**src/rtl/reduce_pkg.sv**
```systemverilog
// reduce_pkg: shared FSM state, default widths and saturation helper for the reduction slice
package reduce_pkg;
  typedef enum logic [1:0] {IDLE, LOAD, RUN, DONE} state_t;
  localparam int W_DEF = 8;
  localparam int N_DEF = 8;
  localparam int ACC_W = W_DEF + $clog2(N_DEF);
  function automatic logic sat_needed(input logic [63:0] v, input int unsigned w);
    return (v >> w) != 64'd0;
  endfunction
endpackage

```
**src/rtl/reduce_alu.sv**
```systemverilog
// reduce_alu: stateless accumulate adder and output stage; REDUCE_SAT_EN selects saturate over wrap
module reduce_alu
  import reduce_pkg::*;
#(
  parameter int W = W_DEF,
  parameter int N = N_DEF
) (
  input  logic [W+$clog2(N)-1:0] acc,
  input  logic [W-1:0]           op,
  output logic [W+$clog2(N)-1:0] sum,
  output logic [W-1:0]           c,
  output logic                   ovf
);
  always_comb begin
    sum = acc + {{$clog2(N){1'b0}}, op};
    ovf = sat_needed(64'(acc), W);
`ifdef REDUCE_SAT_EN
    c = ovf ? '1 : acc[W-1:0];
`else
    c = acc[W-1:0];
`endif
  end
endmodule

```
**src/rtl/reduce_sched.sv**
```systemverilog
// reduce_sched: buffers N operands, reduces them serially through reduce_alu; REDUCE_SAT_EN saturates c
module reduce_sched
  import reduce_pkg::*;
#(
  parameter int W = W_DEF,
  parameter int N = N_DEF
) (
  input  logic         clk,
  input  logic         rst,
  input  logic         in_valid,
  output logic         in_ready,
  input  logic [W-1:0] in_data,
  input  logic         abort,
  output logic         out_valid,
  input  logic         out_ready,
  output logic [W-1:0] c,
  output logic         ovf,
  output logic         busy
);
  localparam int AW = W + $clog2(N);
  localparam int IW = $clog2(N);
  state_t state_q, state_d;
  logic [IW-1:0] cnt_q, cnt_d, idx_q, idx_d;
  logic [AW-1:0] acc_q, acc_d, sum;
  logic [W-1:0] buf_q [N];
  logic [W-1:0] c_q, c_d, alu_c;
  logic fin_q, fin_d, ovf_q, ovf_d, alu_ovf;
  logic out_valid_q, out_valid_d, in_ready_q, in_ready_d, busy_q, busy_d;
  logic take;
  reduce_alu #(.W(W), .N(N)) u_alu (
    .acc(acc_q),
    .op (buf_q[idx_q]),
    .sum(sum),
    .c  (alu_c),
    .ovf(alu_ovf)
  );
  assign take = in_valid && in_ready_q;
  // fin_q marks the extra RUN cycle that latches the final accumulator into c/ovf
  always_comb begin
    state_d = state_q;
    cnt_d = cnt_q;
    idx_d = idx_q;
    fin_d = fin_q;
    acc_d = acc_q;
    c_d = c_q;
    ovf_d = ovf_q;
    if (abort && state_q != IDLE) begin
      state_d = IDLE;
      cnt_d = '0;
      idx_d = '0;
      fin_d = 1'b0;
      acc_d = '0;
    end else begin
      case (state_q)
        IDLE, LOAD: if (take) begin
          cnt_d = cnt_q + 1'b1;
          state_d = LOAD;
          if (cnt_q == IW'(N - 1)) begin
            state_d = RUN;
            cnt_d = '0;
            idx_d = '0;
            acc_d = '0;
          end
        end
        RUN: if (fin_q) begin
          c_d = alu_c;
          ovf_d = alu_ovf;
          fin_d = 1'b0;
          state_d = DONE;
        end else begin
          acc_d = sum;
          idx_d = idx_q + 1'b1;
          fin_d = idx_q == IW'(N - 1);
        end
        DONE: state_d = out_ready ? IDLE : DONE;
        default: state_d = IDLE;
      endcase
    end
    in_ready_d = state_d == IDLE || state_d == LOAD;
    out_valid_d = state_d == DONE;
    busy_d = state_d != IDLE;
  end
  always_ff @(posedge clk) begin
    if (rst) begin
      state_q <= IDLE;
      cnt_q <= '0;
      idx_q <= '0;
      fin_q <= 1'b0;
      acc_q <= '0;
      c_q <= '0;
      ovf_q <= 1'b0;
      out_valid_q <= 1'b0;
      in_ready_q <= 1'b1;
      busy_q <= 1'b0;
    end else begin
      state_q <= state_d;
      cnt_q <= cnt_d;
      idx_q <= idx_d;
      fin_q <= fin_d;
      acc_q <= acc_d;
      c_q <= c_d;
      ovf_q <= ovf_d;
      out_valid_q <= out_valid_d;
      in_ready_q <= in_ready_d;
      busy_q <= busy_d;
    end
  end
  always_ff @(posedge clk) if (take) buf_q[cnt_q] <= in_data;
  assign in_ready = in_ready_q;
  assign out_valid = out_valid_q;
  assign busy = busy_q;
  assign c = c_q;
  assign ovf = ovf_q;
endmodule

```
**config.mk**
```make
export PLATFORM = ihp-sg13g2
export DESIGN_NAME = reduce_sched
export DESIGN_NICKNAME = d
export VERILOG_FILES = /design/src/rtl/reduce_pkg.sv /design/src/rtl/reduce_alu.sv /design/src/rtl/reduce_sched.sv
export SDC_FILE = /design/constraint.sdc
export NUM_CORES = 1
export LEC_CHECK = 0
export BUFFER_PORTS_ARGS = -buffer_cell sg13g2_buf_1
export CAP_MARGIN = 0
export CORE_ASPECT_RATIO = 0.75
export CORE_UTILIZATION = 50
export CTS_BUF_LIST = sg13g2_buf_8
export DETAILED_ROUTE_END_ITERATION = 12
export PLACE_DENSITY = 0.7
export SLEW_MARGIN = 40
export SYNTH_ARGS = -nofsm -noshare
export SYNTH_HDL_FRONTEND = slang
export SYNTH_HIERARCHICAL = 1
export SYNTH_SLANG_ARGS = --single-unit
```
**constraint.sdc**
```tcl
create_clock -name clk -period 3.6 [get_ports clk]
set_input_delay 0.36 -clock clk [delete_from_list [all_inputs] [get_ports clk]]
set_output_delay 0.36 -clock clk [all_outputs]
set_load 0.02 [all_outputs]
```
# Yosys cells after proc, flatten, opt, wreduce, memory -nomap -nowiden
# Memories as Yosys holds them, arrays and structs flattened. A register that Yosys moved wholly into a read port is not among the register bits.
# Cells that the tools add are included.
# Widths: inputs -> output; s select.
[word_totals] regBits=32 mem_bits_rw=64 in_bits=13 elab_cells=59 n_memories=1
[mem_list] name="buf_q" words=8 word_bits=8 rd=1 rd_clocked_by_memory_dff=1 wr=1 line="reduce_sched.sv:25" source="logic [W-1:0] buf_q [N];"
[op_classes] add_sub_neg=3 n_eq_ne=10 mux=20 bitwise=1 reduce_logical=14
[op_table] operator="$reduce_bool 64->1" n=1
[op_table] operator="$mux 11" n=3
[op_table] operator="$pmux 11 s2" n=1
[op_table] operator="$mux 3" n=6
[op_table] operator="$add 11x8->11" n=1
[op_table] operator="$mux 2" n=5
[op_table] operator="$add 3x1->3 const B" n=2
[op_table] operator="$eq 2x2->1 const B" n=3
[op_table] operator="$eq 3x3->1 const B" n=2
[op_table] operator="$ne 2x2->1 const B" n=3
[op_table] operator="$pmux 2 s3" n=1
[op_table] operator="$pmux 3 s2" n=1
[op_table] operator="$reduce_bool 2->1" n=3
[op_table] operator="$eq 2x1->1 const B" n=2
[op_table] operator="$logic_not 2->1" n=2
[op_table] operator="$reduce_and 4->1" n=1
[op_table] operator="$reduce_or 2->1" n=2
[op_table] operator="$mux 1" n=3
[op_table] operator="$reduce_and 3->1" n=1
[op_table] operator="$logic_and 1x1->1" n=2
[op_table] operator="$reduce_and 2->1" n=1
[op_table] operator="$logic_or 1x1->1" n=1
[op_table] operator="$not 1->1" n=1

# Logic depth before layout (Yosys ltp)
# Gate-level depths: netlist of run 1.
[depth] ltp_word=7 ltp_mapped=12 ltp_nobuf=10

# By module
# The synthesis of run 1 kept the hierarchy.
[modules_own_cells] mod="reduce_sched" n_inst=1 cells_per_inst=334 area_each_um2=8070.4 seq_area_each_um2=4849.9
[modules_own_cells] mod="reduce_alu" n_inst=1 cells_per_inst=66 area_each_um2=676.7 seq_area_each_um2=0.0

# Worst setup path after synthesis of run 1
# No wires, ideal clock.
[synth_path] path_type="register to register" start="register (tool-made name)" end="register acc_q[9]" setup_ns=0.126 arrival_ns=1.677 required_ns=3.474 path_slack_ns=1.797 stages_incl_launch_ff=13 path_buffers=2 synth_period_minus_slack_ns=1.803 cell_sequence="dfrbpq_1 > buf_4 > buf_4 > mux4_1 > mux2_1 > a22oi_1 > nor3_2 > o21ai_1 > a21oi_2 > o21ai_1 > xnor2_1 > nand2_1 > a21oi_1"
[synth_lines] item="to (signal assigned)" line="reduce_sched.sv:89" source="acc_q <= '0;"
[synth_lines] item="to (signal assigned)" line="reduce_sched.sv:100" source="acc_q <= acc_d;"
[synth_lines] item="to (decl)" line="reduce_sched.sv:24" source="logic [AW-1:0] acc_q, acc_d, sum;"

==> results of run 1 <==
## synth_stat cells
library cell	instances
sg13g2_nor2_2	6
sg13g2_nand2_2	1
sg13g2_buf_2	6
sg13g2_nor3_2	3
sg13g2_inv_1	9
sg13g2_or2_1	3
sg13g2_or3_2	1
sg13g2_o21ai_1	14
sg13g2_a22oi_1	3
sg13g2_mux4_1	16
sg13g2_xnor2_1	15
sg13g2_nand2_1	39
sg13g2_nand3_1	17
sg13g2_nor2_1	17
sg13g2_dfrbpq_1	99
sg13g2_tiehi	1
sg13g2_nand3b_1	1
sg13g2_a21oi_2	1
sg13g2_a21oi_1	29
sg13g2_or3_1	3
sg13g2_nor3_1	5
sg13g2_xor2_1	5
sg13g2_nand4_1	1
sg13g2_mux2_1	72
sg13g2_buf_1	14
sg13g2_and2_1	5
sg13g2_buf_4	5
sg13g2_nor2b_1	2
sg13g2_a21o_1	2
sg13g2_nand2b_1	5
## cells by family (layout without fill, tap and decap cells)
group           count (synthesis)  count (layout)
other cells                     1              99
mux                            88              88
flops                          99              99
simple gates                  109             109
buf+inv                        34              77
compound gates                 49              49
xor+xnor                       20              20
## cells in the final DEF (no fill, tap or decap), drive strengths merged
cell	n
a22oi	3
nor3	8
a21oi	30
or3	4
mux2	72
mux4	16
o21ai	14
nand2b	5
nor2	23
and2	5
nand4	1
buf	55
nor2b	2
inv	22
a21o	2
dfrbpq	99
nand2	40
xnor2	15
tiehi	99
xor2	5
nand3b	1
or2	3
nand3	17
## per-stage QoR
step                      hold WS [ps]  utilization, %  instance area (um2)  instances  power [mW]
after floorplan                    299               -                 9460        498        1.87
after global placement             287            57.0                 9510        511        1.91
after detailed placement           291            57.0                 9510        511        1.92
after CTS                          300            59.8                 9980        541        2.55
after global routing               313            59.8                 9980        541        2.63
final                              296            59.8                 9980        541        2.54
## metal layers
metal | wire, um | part of all wire [%] | global-route usage, %
Metal4 | 120 | 0.90 | 0
Metal2 | 7040 | 53 | 16.7
Metal5 | 0 | 0 | 0
Metal3 | 6150 | 46 | 11.2
## registers in the layout (all words and copies together) (netlist names), named ones only
name,flops
ovf,1
idx_q,3
acc_q,11
cnt_q,3
c,8
in_ready,1
busy,1
fin_q,1
buf_q,64
state_q,2
out_valid,1
## final cells by class
type / count / area share [%]
Sequential cell: 99 / 48.6
Multi-Input combinational cell: 266 / 36.2
Inverter: 9 / 0.491
Clock inverter: 13 / 0.709
Timing Repair Buffer: 38 / 2.76
Clock buffer: 17 / 4.02
Tie cell: 99 / 7.20
## power groups by stage
stage | registers [mW] | logic [mW] | clock network [mW]
finish | 1.69 | 0.216 | 0.631
floorplan | 1.69 | 0.181 | 0
global route | 1.70 | 0.235 | 0.687
global placement | 1.71 | 0.207 | 0
detailed placement | 1.71 | 0.213 | 0
CTS | 1.69 | 0.214 | 0.645
## worst max-delay path: cells and delay by family, from the launching register on
family,cells,cell delay [ps]
AO/OA/AOI/OAI,5,710
XOR/XNOR,1,120
buffers and inverters,1,320
flip-flops,1,350
multiplexers,2,460
AND/OR/NAND/NOR,2,150
## final timing paths
path / from / to
max: flop / acc_q[9]
min: c[3] / c[3]
min reg2reg: c[3] / c[3]
max reg2reg: flop / acc_q[9]
==> tab_implementation.tex, run 1 <==
\begin{tabular}{lr}
\hline
Metric & Value \\
\hline
\multicolumn{2}{l}{\textbf{Synth}} \\
\quad Seq/Total Area, Yosys & 55.4\% \\
\quad Synth Warn \# & 4 \\
\quad Count of state elements after synthesis & 99 \\
\quad Synthesized instance count & 400 \\
\quad Top cells by area in the synthesized netlist & sg13g2\_dfrbpq\_1, sg13g2\_mux2\_1, sg13g2\_mux4\_1 \\
\quad Avg Inst Size Synth & 21.9 um2 \\
\quad Largest family of logic cells by synthesized area & multiplexers \\
\quad Synthesized-area fraction occupied by and/or/nand/nor cells & 10.8\% \\
\quad Area fraction in compound gates after synthesis & 5.29\% \\
\quad Dominant cell type by area after synthesis & sg13g2\_dfrbpq\_1 \\
\quad Cell area after synthesis & 0.00875 mm2 \\
\quad Multiplexer area fraction after synthesis & 21.9\% \\
\quad Proportion of netlist area held by the largest area contributor & 55.4\% \\
\quad XOR/XNOR share of the synthesized area & 3.32\% \\
\quad Unique cell type count in the Yosys netlist & 30 \\
\multicolumn{2}{l}{\textbf{Floorplan}} \\
\quad Die area & 0.0281 mm2 \\
\quad Row cnt & 29 \\
\quad Horizontal die dimension & 188 um \\
\quad Boundary pin count & 25 \\
\quad Core Region & 0.0167 mm2 \\
\quad Number of tapcells & 0 \\
\quad Die Y & 150 um \\
\quad Initial Utilization & 52.4\% \\
\multicolumn{2}{l}{\textbf{Global route}} \\
\quad Vias in the first global route & 3306 \\
\quad Global-route usage over all layers & 6.81\% \\
\quad Wire length of the first global-routing pass & 21.6 mm \\
\quad Initial antenna violation count & 0 \\
\quad Largest net degree at the start of global routing & 17 \\
\quad Congestion Overflow GR & 0 \\
\multicolumn{2}{l}{\textbf{Clock network}} \\
\quad Cells resized by post-CTS repair & 0 \\
\quad Post-CTS Repair Setup Buffers & 0 \\
\quad CTS tree & done \\
\quad Maximum count of clock buffers along a single path & 2 \\
\quad Clock transition at path regs & 30 ps \\
\quad Root Buffer & sg13g2\_buf\_8 \\
\quad Clock insertion delay at the later pin of the skew report & 230 ps \\
\quad Maximum level of the CTS H-tree & 4 \\
\quad Number of buffers added by the clock tree synthesis step & 17 \\
\quad Hold-fix buffer count after cts & 0 \\
\quad Clock sinks & 99 \\
\multicolumn{2}{l}{\textbf{Critical path}} \\
\quad Data required time at the worst endpoint & 3700 ps \\
\quad Worst Setup Start Kind & flop \\
\quad CP max-delay cell & sg13g2\_dfrbpq\_1 \\
\quad Endpoint type of the worst setup path & flop \\
\quad Maximum cell stage delay along the critical path & 350 ps \\
\quad Arrival time worst endpoint & 2350 ps \\
\quad Category of the most critical setup path & reg -> reg \\
\quad Worst-case register-to-register setup slack & 1350 ps \\
\quad Worst reg-to-reg path cell count & 11 \\
\quad Worst-path cell chain & buf\_1 > mux4\_1 > mux2\_1 > a22oi\_1 > nor3\_2 > o21ai\_1 > a21oi\_2 > o21ai\_1 > xnor2\_1 > nand2\_1 > a21oi\_1 \\
\quad Highest fanout seen on the critical path & 7 \\
\quad Most used cell, CP & sg13g2\_o21ai\_1 \\
\multicolumn{2}{l}{\textbf{STA}} \\
\quad Final Setup Violations & 0 \\
\quad Clock skew & 3.63 ps \\
\quad Unrepaired setup endpoints after global routing & no \\
\quad Worst relative slew slack & 78.1\% \\
\quad Slew at the pin closest to its max-slew limit & 548 ps \\
\quad Maximum clock frequency & 445 MHz \\
\quad Max Slew Vio Count & 0 \\
\quad Number of hold violations in the final report & 0 \\
\quad Post-layout minimum cycle time & 2250 ps \\
\quad Period utilisation layout & 62.4\% \\
\quad Setup TNS & 0 ps \\
\quad Pins over their fanout limit & 1 \\
\quad Min setup slack post-route & 1350 ps \\
\multicolumn{2}{l}{\textbf{Detailed routing}} \\
\quad Vias post-DR & 3082 \\
\quad Post-route antenna net violation count & 0 \\
\quad Violation count after the first detailed-route iteration & 181 \\
\quad Iteration count of the initial detailed-routing pass & 4 \\
\quad Wirelength, routed & 13.3 mm \\
\quad Number of DRC violations after detailed routing & 0 \\
\quad Wire per inst & 24.6 um \\
\quad Via-per-instance ratio & 5.70 \\
\multicolumn{2}{l}{\textbf{Pwr}} \\
\quad Maximum VDD drop & 2790 uV \\
\quad Switching power share of the total & 15.9\% \\
\quad Power Dens Cells & 255 mW/mm2 \\
\quad Proportion of power drawn by flip-flops and latches & 66.7\% \\
\quad Clock power share & 24.8\% \\
\quad Combinational cell fraction of total power & 8.5\% \\
\quad Switch Pwr & 0.404 mW \\
\quad Internal Pwr Total & 2.14 mW \\
\quad Leakage Power & 468 nW \\
\multicolumn{2}{l}{\textbf{Outcome}} \\
\quad Violated checks & max-fanout violations \\
\quad Run status & finished with violations \\
\multicolumn{2}{l}{\textbf{Placed design}} \\
\quad Pre-CTS setup slack & 1380 ps \\
\quad Post-detailed-placement half-perimeter wirelength & 9.85 mm \\
\quad Port bufs & 24 \\
\quad Gpl congestion & 0.453 \\
\multicolumn{2}{l}{\textbf{Final layout}} \\
\quad Area taken by flip-flops and latches & 0.00485 mm2 \\
\quad Final-layout fill cell count & 834 \\
\quad P\&R area growth vs syn & 14.1\% \\
\quad Share of final-layout standard cells stronger than drive strength 1 & 5.36\% \\
\quad Number of nets at the end of the flow & 543 \\
\quad Total area of multi-input combinational cells & 0.00361 mm2 \\
\quad Antenna diode count & 0 \\
\multicolumn{2}{l}{\textbf{Flow run}} \\
\quad Number of violations of the max-capacitance limit & 0 \\
\multicolumn{2}{l}{\textbf{Min path}} \\
\quad Type of the worst min-delay path & reg -> reg \\
\quad Worst hold path stage count & 2 \\
\hline
\end{tabular}
(Power assumes the default switching activity.)
==> run 2, diff against run 1 <==
==> constraint.sdc (replaced) <==
create_clock -name clk -period 2.2 [get_ports clk]
set_input_delay 0.22 -clock clk [delete_from_list [all_inputs] [get_ports clk]]
set_output_delay 0.22 -clock clk [all_outputs]
set_load 0.02 [all_outputs]
==> run 2 against run 1 <==
Effect of this change:
- the run still ends with max-fanout violations unresolved
- critical path depth is 1 higher
- hold slack worse by 120 ps
- total power is 64% higher
- via count is 1.6% higher
- highest routed layer unchanged
==> tab_implementation.tex, run 2 (same netlist as run 1, synthesis figures left out) <==
\begin{tabular}{lr}
\hline
Metric & Value \\
\hline
\multicolumn{2}{l}{\textbf{Clock network}} \\
\quad Hold-fix buffer count after cts & 0 (unchanged) \\
\quad CTS tree & done \\
\quad Maximum count of clock buffers along a single path & 2 (unchanged) \\
\quad Maximum level of the CTS H-tree & 4 (unchanged) \\
\quad Clock sinks & 99 (unchanged) \\
\quad Root Buffer & sg13g2\_buf\_8 \\
\quad Clock insertion delay at the later pin of the skew report & 230 ps (about the same) \\
\quad Number of buffers added by the clock tree synthesis step & 17 (unchanged) \\
\quad Clock transition at path regs & 30 ps (about the same) \\
\multicolumn{2}{l}{\textbf{STA}} \\
\quad Number of hold violations in the final report & 0 (unchanged) \\
\quad Worst relative slew slack & 80.1\% (+2.0 points) \\
\quad Final-layout worst hold slack & 177 ps (-119 ps) \\
\quad Post-layout minimum cycle time & 1940 ps (-301 ps) \\
\quad Clock skew & 7.63 ps (+4.00 ps) \\
\quad Final Setup Violations & 0 (unchanged) \\
\quad Max Slew Vio Count & 0 (unchanged) \\
\quad Pins over their fanout limit & 1 (unchanged) \\
\quad Setup TNS & 0 ps (unchanged) \\
\quad Slew at the pin closest to its max-slew limit & 498 ps (-49.9 ps) \\
\quad Period utilisation layout & 88.4\% (+26 points) \\
\quad Unrepaired setup endpoints after global routing & no \\
\quad Maximum clock frequency & 514 MHz (+16\%) \\
\multicolumn{2}{l}{\textbf{Outcome}} \\
\quad Violated checks & max-fanout violations \\
\quad Run status & finished with violations \\
\multicolumn{2}{l}{\textbf{Final layout}} \\
\quad Register with the most flip-flops & buf\_q \\
\quad End-of-flow core utilization & 60.0\% (+0.20 points) \\
\quad Most frequent standard cell in the layout excluding fill and tap cells & sg13g2\_tiehi \\
\quad Non-filler cells in the finished layout & 544 (+0.55\%) \\
\quad Number of flip-flops in the largest register & 64 (unchanged) \\
\quad P\&R area growth vs syn & 14.4\% \\
\quad Number of nets at the end of the flow & 546 (+0.55\%) \\
\quad Antenna diode count & 0 (unchanged) \\
\quad Commonest non-fill, non-tap cells in the layout & sg13g2\_tiehi, sg13g2\_dfrbpq\_1, sg13g2\_mux2\_1 \\
\quad Share of final-layout standard cells stronger than drive strength 1 & 5.88\% (+0.52 points) \\
\multicolumn{2}{l}{\textbf{Floorplan}} \\
\quad Core Region & 0.0167 mm2 (unchanged) \\
\quad Horizontal die dimension & 188 um (unchanged) \\
\quad Number of tapcells & 0 (unchanged) \\
\quad Initial Utilization & 52.4\% (unchanged) \\
\quad Row cnt & 29 (unchanged) \\
\quad Die Y & 150 um (unchanged) \\
\quad Boundary pin count & 25 (unchanged) \\
\quad Die area & 0.0281 mm2 (unchanged) \\
\multicolumn{2}{l}{\textbf{Critical path}} \\
\quad Highest fanout seen on the critical path & 8 (+1) \\
\quad Category of the most critical setup path & reg -> reg \\
\quad Number of buffers and inverters on the critical path & 2 (+1) \\
\quad Critical path depth & 12 (+1) \\
\quad Maximum cell stage delay along the critical path & 290 ps (-60 ps) \\
\quad Worst-case register-to-register setup slack & 260 ps (-1100 ps) \\
\quad Arrival time worst endpoint & 2050 ps (-300 ps) \\
\quad Termination of the worst setup path & acc\_q[9] \\
\quad CP max-delay cell & sg13g2\_dfrbpq\_1 \\
\quad Most used cell, CP & sg13g2\_o21ai\_1 \\
\quad Worst reg-to-reg path cell count & 12 (+1) \\
\quad Data required time at the worst endpoint & 2310 ps (-1390 ps) \\
\quad Worst-path cell chain & buf\_2 > buf\_1 > mux4\_1 > mux2\_1 > nor2\_1 > nor3\_1 > o21ai\_1 > a21oi\_2 > o21ai\_1 > xnor2\_1 > nand2\_1 > a21oi\_1 \\
\quad Delay-heaviest family, CP & compound AO/OA/AOI/OAI gates \\
\quad Terminus of the critical flop-to-flop path & acc\_q[9] \\
\quad Endpoint type of the worst setup path & flop \\
\quad Worst Setup Start Kind & flop \\
\multicolumn{2}{l}{\textbf{Pwr}} \\
\quad Total power & 4.17 mW (+64\%) \\
\quad Leakage Power & 465 nW (-0.68\%) \\
\quad Power Dens Cells & 416 mW/mm2 (+64\%) \\
\quad Maximum VDD drop & 3320 uV (+19\%) \\
\multicolumn{2}{l}{\textbf{Detailed routing}} \\
\quad Vias post-DR & 3130 (+1.6\%) \\
\quad Metal2 layer wirelength in the final routing & 7.11 mm (+0.98\%) \\
\quad Iteration count of the initial detailed-routing pass & 4 (unchanged) \\
\quad Wirelength, routed & 13.6 mm (+2.3\%) \\
\quad Via-per-instance ratio & 5.75 (+1.0\%) \\
\quad Post-route antenna net violation count & 0 (unchanged) \\
\quad Violation count after the first detailed-route iteration & 174 (-3.9\%) \\
\quad Metal4 routed WL & 148 um (+23\%) \\
\quad Number of DRC violations after detailed routing & 0 (unchanged) \\
\quad Total length of routed Metal3 wires & 6.36 mm (+3.4\%) \\
\quad Wire per inst & 25.0 um (+1.7\%) \\
\multicolumn{2}{l}{\textbf{Global route}} \\
\quad Wire length of the first global-routing pass & 21.8 mm (+1.1\%) \\
\quad Largest net degree at the start of global routing & 17 (unchanged) \\
\quad Congestion Overflow GR & 0 (unchanged) \\
\quad Initial antenna violation count & 0 (unchanged) \\
\quad Vias in the first global route & 3346 (+1.2\%) \\
\quad Global-route usage over all layers & 6.91\% (+0.10 points) \\
\multicolumn{2}{l}{\textbf{Placed design}} \\
\quad Port bufs & 24 (unchanged) \\
\quad Post-detailed-placement half-perimeter wirelength & 10.1 mm (+3.0\%) \\
\quad Number of placed instances, taps included & 514 (+0.59\%) \\
\quad Gpl congestion & 0.453 (about the same) \\
\multicolumn{2}{l}{\textbf{Flow run}} \\
\quad Number of violations of the max-capacitance limit & 0 (unchanged) \\
\multicolumn{2}{l}{\textbf{Min path}} \\
\quad Type of the worst min-delay path & in -> reg \\
\quad Hold path startpoint & rst \\
\hline
\end{tabular}
==> run 2: cell types whose count changed in the layout (fill, tap and decap cells not counted) <==
| cell | change |
|---|---|
| sg13g2_buf_2 | +1 |
| sg13g2_buf_1 | +1 |
| sg13g2_buf_4 | +1 |
| sg13g2_dfrbpq_2 | +1 |
| sg13g2_dfrbpq_1 | -1 |
==> run 2: per-layer routing <==
| layer | GRT usage (%) | vias to the layer above | part of all wire (%) |
|---|---|---|---|
| Metal1 | - | 1672 | - |
| Metal2 | 16.8 | 1406 | 52 |
| Metal3 | 11.5 | 52 | 47 |
| Metal4 | 0 | 0 | 1.1 |
| Metal5 | 0 | - | 0 |
==> run 2: layout make-up <==
cell class	instances	area, um2
Clock buffer	17	401
Clock inverter	13	70.8
Fill cell	853	6670
Inverter	9	49.0
Multi-Input combinational cell	266	3610
Sequential cell	99	4850
Tie cell	99	719
Timing Repair Buffer	41	307
==> run 2: power breakdown <==
part           switching [mW]  internal [mW]
logic                   0.143          0.215
registers              0.0770           2.70
clock network           0.452          0.581
==> run 2: through the flow <==
stage | setup WS (ps) | cell area (um2)
after floorplan | 397 | 9460
after global placement | 271 | 9540
after detailed placement | 181 | 9540
after CTS | 157 | 10000
after global routing | 105 | 10000
final | 255 | 10000
==> run 2: timing repair <==
| item | 4_1_cts | 5_1_grt |
|---|---|---|
| setup buffers | 0 | 0 |
| setup endpoints to repair | 0 | 2 |
| hold endpoints to repair | 0 | 0 |
| gates resized for setup | 0 | 1 |
==> run 2: worst min-delay path by stage <==
stage	to	depth (start not counted)
4_1_cts	c[0]	2
6_report	c[0]	2
3_5_place_dp	c[0]	2
5_1_grt	c[0]	2
2_1_floorplan	buf_q[4][0]	1
3_3_place_gp	c[0]	2
==> run 3, diff against run 2 <==
--- a/config.mk
+++ b/config.mk
@@ -5,13 +5,13 @@
 export SDC_FILE = /design/constraint.sdc
 export NUM_CORES = 1
 export LEC_CHECK = 0
-export BUFFER_PORTS_ARGS = -buffer_cell sg13g2_buf_1
 export CAP_MARGIN = 0
 export CORE_ASPECT_RATIO = 0.75
 export CORE_UTILIZATION = 50
 export CTS_BUF_LIST = sg13g2_buf_8
 export DETAILED_ROUTE_END_ITERATION = 12
-export PLACE_DENSITY = 0.7
+export DONT_BUFFER_PORTS = 1
+export PLACE_DENSITY = 0.68
 export SLEW_MARGIN = 40
 export SYNTH_ARGS = -nofsm -noshare
 export SYNTH_HDL_FRONTEND = slang
==> run 3 against run 2 <==
Effect of this change:
- the flow still finishes with violations (max-fanout violations)
- global-route usage down 0.23 points
- core utilization shrank 1.2 points
- hold slack got worse by 140 ps
- cell area fell by 2.0%
- flip-flop and latch count did not move
- clock power is essentially flat
- clock skew fell by 3.3 ps
- non-clock buffer count shrank 28
- highest routed layer unchanged
==> tab_implementation.tex, run 3 (same netlist as run 1, synthesis figures left out) <==
\begin{tabular}{lr}
\hline
Metric & Value \\
\hline
\multicolumn{2}{l}{\textbf{Critical path}} \\
\quad Delay-heaviest family, CP & compound AO/OA/AOI/OAI gates \\
\quad CP max-delay cell & sg13g2\_dfrbpq\_1 \\
\quad Terminus of the critical flop-to-flop path & acc\_q[9] \\
\quad Data required time at the worst endpoint & 2300 ps (about the same) \\
\quad Highest fanout seen on the critical path & 7 (-1) \\
\quad Number of buffers and inverters on the critical path & 2 (unchanged) \\
\quad Critical path depth & 11 (-1) \\
\quad Arrival time worst endpoint & 2140 ps (+90 ps) \\
\quad Worst reg-to-reg path cell count & 11 (-1) \\
\quad Worst Setup Start Kind & flop \\
\quad Endpoint type of the worst setup path & flop \\
\quad Worst-case register-to-register setup slack & 170 ps (-90 ps) \\
\quad Maximum cell stage delay along the critical path & 320 ps (+30 ps) \\
\quad Worst-path cell chain & buf\_4 > buf\_4 > mux4\_1 > mux2\_1 > o21ai\_1 > a21o\_1 > a21oi\_2 > o21ai\_1 > xnor2\_1 > nand2\_1 > a21oi\_1 \\
\quad Category of the most critical setup path & reg -> reg \\
\multicolumn{2}{l}{\textbf{Clock network}} \\
\quad Number of buffers added by the clock tree synthesis step & 17 (unchanged) \\
\quad CTS tree & done \\
\quad Clock transition at path regs & 30 ps (about the same) \\
\quad Clock sinks & 99 (unchanged) \\
\quad Maximum count of clock buffers along a single path & 2 (unchanged) \\
\quad Cells resized by post-CTS repair & 0 (unchanged) \\
\quad Maximum level of the CTS H-tree & 4 (unchanged) \\
\quad Post-CTS Repair Setup Buffers & 0 (unchanged) \\
\quad Root Buffer & sg13g2\_buf\_8 \\
\quad Clock insertion delay at the later pin of the skew report & 230 ps (about the same) \\
\quad Hold-fix buffer count after cts & 0 (unchanged) \\
\multicolumn{2}{l}{\textbf{STA}} \\
\quad Post-layout minimum cycle time & 2030 ps (+89.6 ps) \\
\quad Worst relative slew slack & 78.0\% (-2.1 points) \\
\quad Final Setup Violations & 0 (unchanged) \\
\quad Unrepaired setup endpoints after global routing & no \\
\quad Number of hold violations in the final report & 0 (unchanged) \\
\quad Max Slew Vio Count & 0 (unchanged) \\
\quad Maximum clock frequency & 492 MHz (-4.4\%) \\
\quad Min setup slack post-route & 166 ps (-89.6 ps) \\
\quad Period utilisation layout & 92.5\% (+4.1 points) \\
\quad Setup TNS & 0 ps (unchanged) \\
\quad Clock skew & 4.30 ps (-3.33 ps) \\
\quad Slew at the pin closest to its max-slew limit & 551 ps (+53.2 ps) \\
\quad Pins over their fanout limit & 1 (unchanged) \\
\multicolumn{2}{l}{\textbf{Min path}} \\
\quad Hold path startpoint & rst \\
\quad Worst hold path stage count & 1 (-1) \\
\quad Endpoint, Worst Hold & c[4] \\
\quad Type of the worst min-delay path & in -> reg \\
\multicolumn{2}{l}{\textbf{Detailed routing}} \\
\quad Via-per-instance ratio & 5.79 (+0.58\%) \\
\quad Iteration count of the initial detailed-routing pass & 4 (unchanged) \\
\quad Wirelength, routed & 13.2 mm (-2.9\%) \\
\quad Wire per inst & 25.6 um (+2.3\%) \\
\quad Violation count after the first detailed-route iteration & 115 (-34\%) \\
\quad Post-route antenna net violation count & 0 (unchanged) \\
\quad Number of DRC violations after detailed routing & 0 (unchanged) \\
\quad Vias post-DR & 2986 (-4.6\%) \\
\multicolumn{2}{l}{\textbf{Final layout}} \\
\quad Number of flip-flops in the largest register & 64 (unchanged) \\
\quad P\&R area growth vs syn & 12.2\% \\
\quad Antenna diode count & 0 (unchanged) \\
\quad Final-layout fill cell count & 867 (+1.6\%) \\
\quad Share of final-layout standard cells stronger than drive strength 1 & 6.20\% (+0.32 points) \\
\quad Commonest non-fill, non-tap cells in the layout & sg13g2\_dfrbpq\_1, sg13g2\_tiehi, sg13g2\_mux2\_1 \\
\quad Register with the most flip-flops & buf\_q \\
\quad Number of nets at the end of the flow & 518 (-5.1\%) \\
\quad Non-filler cells in the finished layout & 516 (-5.1\%) \\
\multicolumn{2}{l}{\textbf{Floorplan}} \\
\quad Core Region & 0.0167 mm2 (unchanged) \\
\quad Initial Utilization & 52.4\% (unchanged) \\
\quad Die Y & 150 um (unchanged) \\
\quad Horizontal die dimension & 188 um (unchanged) \\
\quad Number of tapcells & 0 (unchanged) \\
\quad Row cnt & 29 (unchanged) \\
\quad Die area & 0.0281 mm2 (unchanged) \\
\quad Boundary pin count & 25 (unchanged) \\
\multicolumn{2}{l}{\textbf{Placed design}} \\
\quad Gpl congestion & 0.452 (-0.13\%) \\
\quad Number of placed instances, taps included & 486 (-5.4\%) \\
\quad Pre-CTS setup slack & 186 ps (+4.63 ps) \\
\quad Post-detailed-placement half-perimeter wirelength & 9.61 mm (-5.2\%) \\
\quad Port bufs & 0 (-100\%) \\
\multicolumn{2}{l}{\textbf{Global route}} \\
\quad Wire length of the first global-routing pass & 21.0 mm (-3.6\%) \\
\quad Global-route usage over all layers & 6.68\% (-0.23 points) \\
\quad Vias in the first global route & 3194 (-4.5\%) \\
\quad Largest net degree at the start of global routing & 17 (unchanged) \\
\quad Congestion Overflow GR & 0 (unchanged) \\
\quad Initial antenna violation count & 0 (unchanged) \\
\multicolumn{2}{l}{\textbf{Pwr}} \\
\quad Power Dens Cells & 423 mW/mm2 (+1.6\%) \\
\quad Maximum VDD drop & 3190 uV (-4.0\%) \\
\quad Leakage Power & 474 nW (+2.0\%) \\
\multicolumn{2}{l}{\textbf{Outcome}} \\
\quad Run status & finished with violations \\
\quad Violated checks & max-fanout violations \\
\multicolumn{2}{l}{\textbf{Flow run}} \\
\quad Number of violations of the max-capacitance limit & 0 (unchanged) \\
\hline
\end{tabular}
[run 3: cell count changes in the layout (fill, tap and decap cells not counted)]
cell,change
sg13g2_dfrbpq_1,+1
sg13g2_buf_1,-29
sg13g2_buf_4,+1
sg13g2_dfrbpq_2,-1
[run 3: how the worst max path moves through the flow]
stage	startpoint	endpoint
global route	flop	acc_q[9]
detailed placement	flop	acc_q[9]
global placement	flop	acc_q[9]
floorplan	flop	acc_q[9]
CTS	flop	acc_q[9]
finish	flop	acc_q[9]
[run 3: final cells by class]
class                           instances  area [um2]  share of cell area, %
Clock buffer                           17         401                   4.09
Clock inverter                         13        70.8                  0.721
Inverter                                9        49.0                  0.499
Multi-Input combinational cell        266        3610                   36.8
Sequential cell                        99        4850                   49.4
Tie cell                               99         719                   7.32
Timing Repair Buffer                   13         111                   1.13
[run 3: power by group]
group | internal (mW) | switching, mW
Combinational | 0.212 | 0.124
Clock | 0.581 | 0.463
Sequential | 2.70 | 0.0729
[run 3: per-stage QoR]
step / area [um2] / power (mW) / utilization (%) / hold slack, ps
after CTS: 9810 / 4.17 / 58.8 / 31.2
final: 9810 / 4.15 / 58.8 / 40.4
after detailed placement: 9340 / 3.13 / 56.0 / 280
after global placement: 9340 / 3.12 / 56.0 / 279
after global routing: 9810 / 4.29 / 58.8 / 13.4
after floorplan: 9460 / 3.06 / - / 299
[run 3: metal layers]
metal | vias to the layer above | wire [um] | global-route usage (%)
Metal3 | 34 | 6190 | 11.2
Metal4 | 0 | 172 | 0
Metal5 | - | 0 | 0
Metal1 | 1615 | - | -
Metal2 | 1337 | 6860 | 16.2
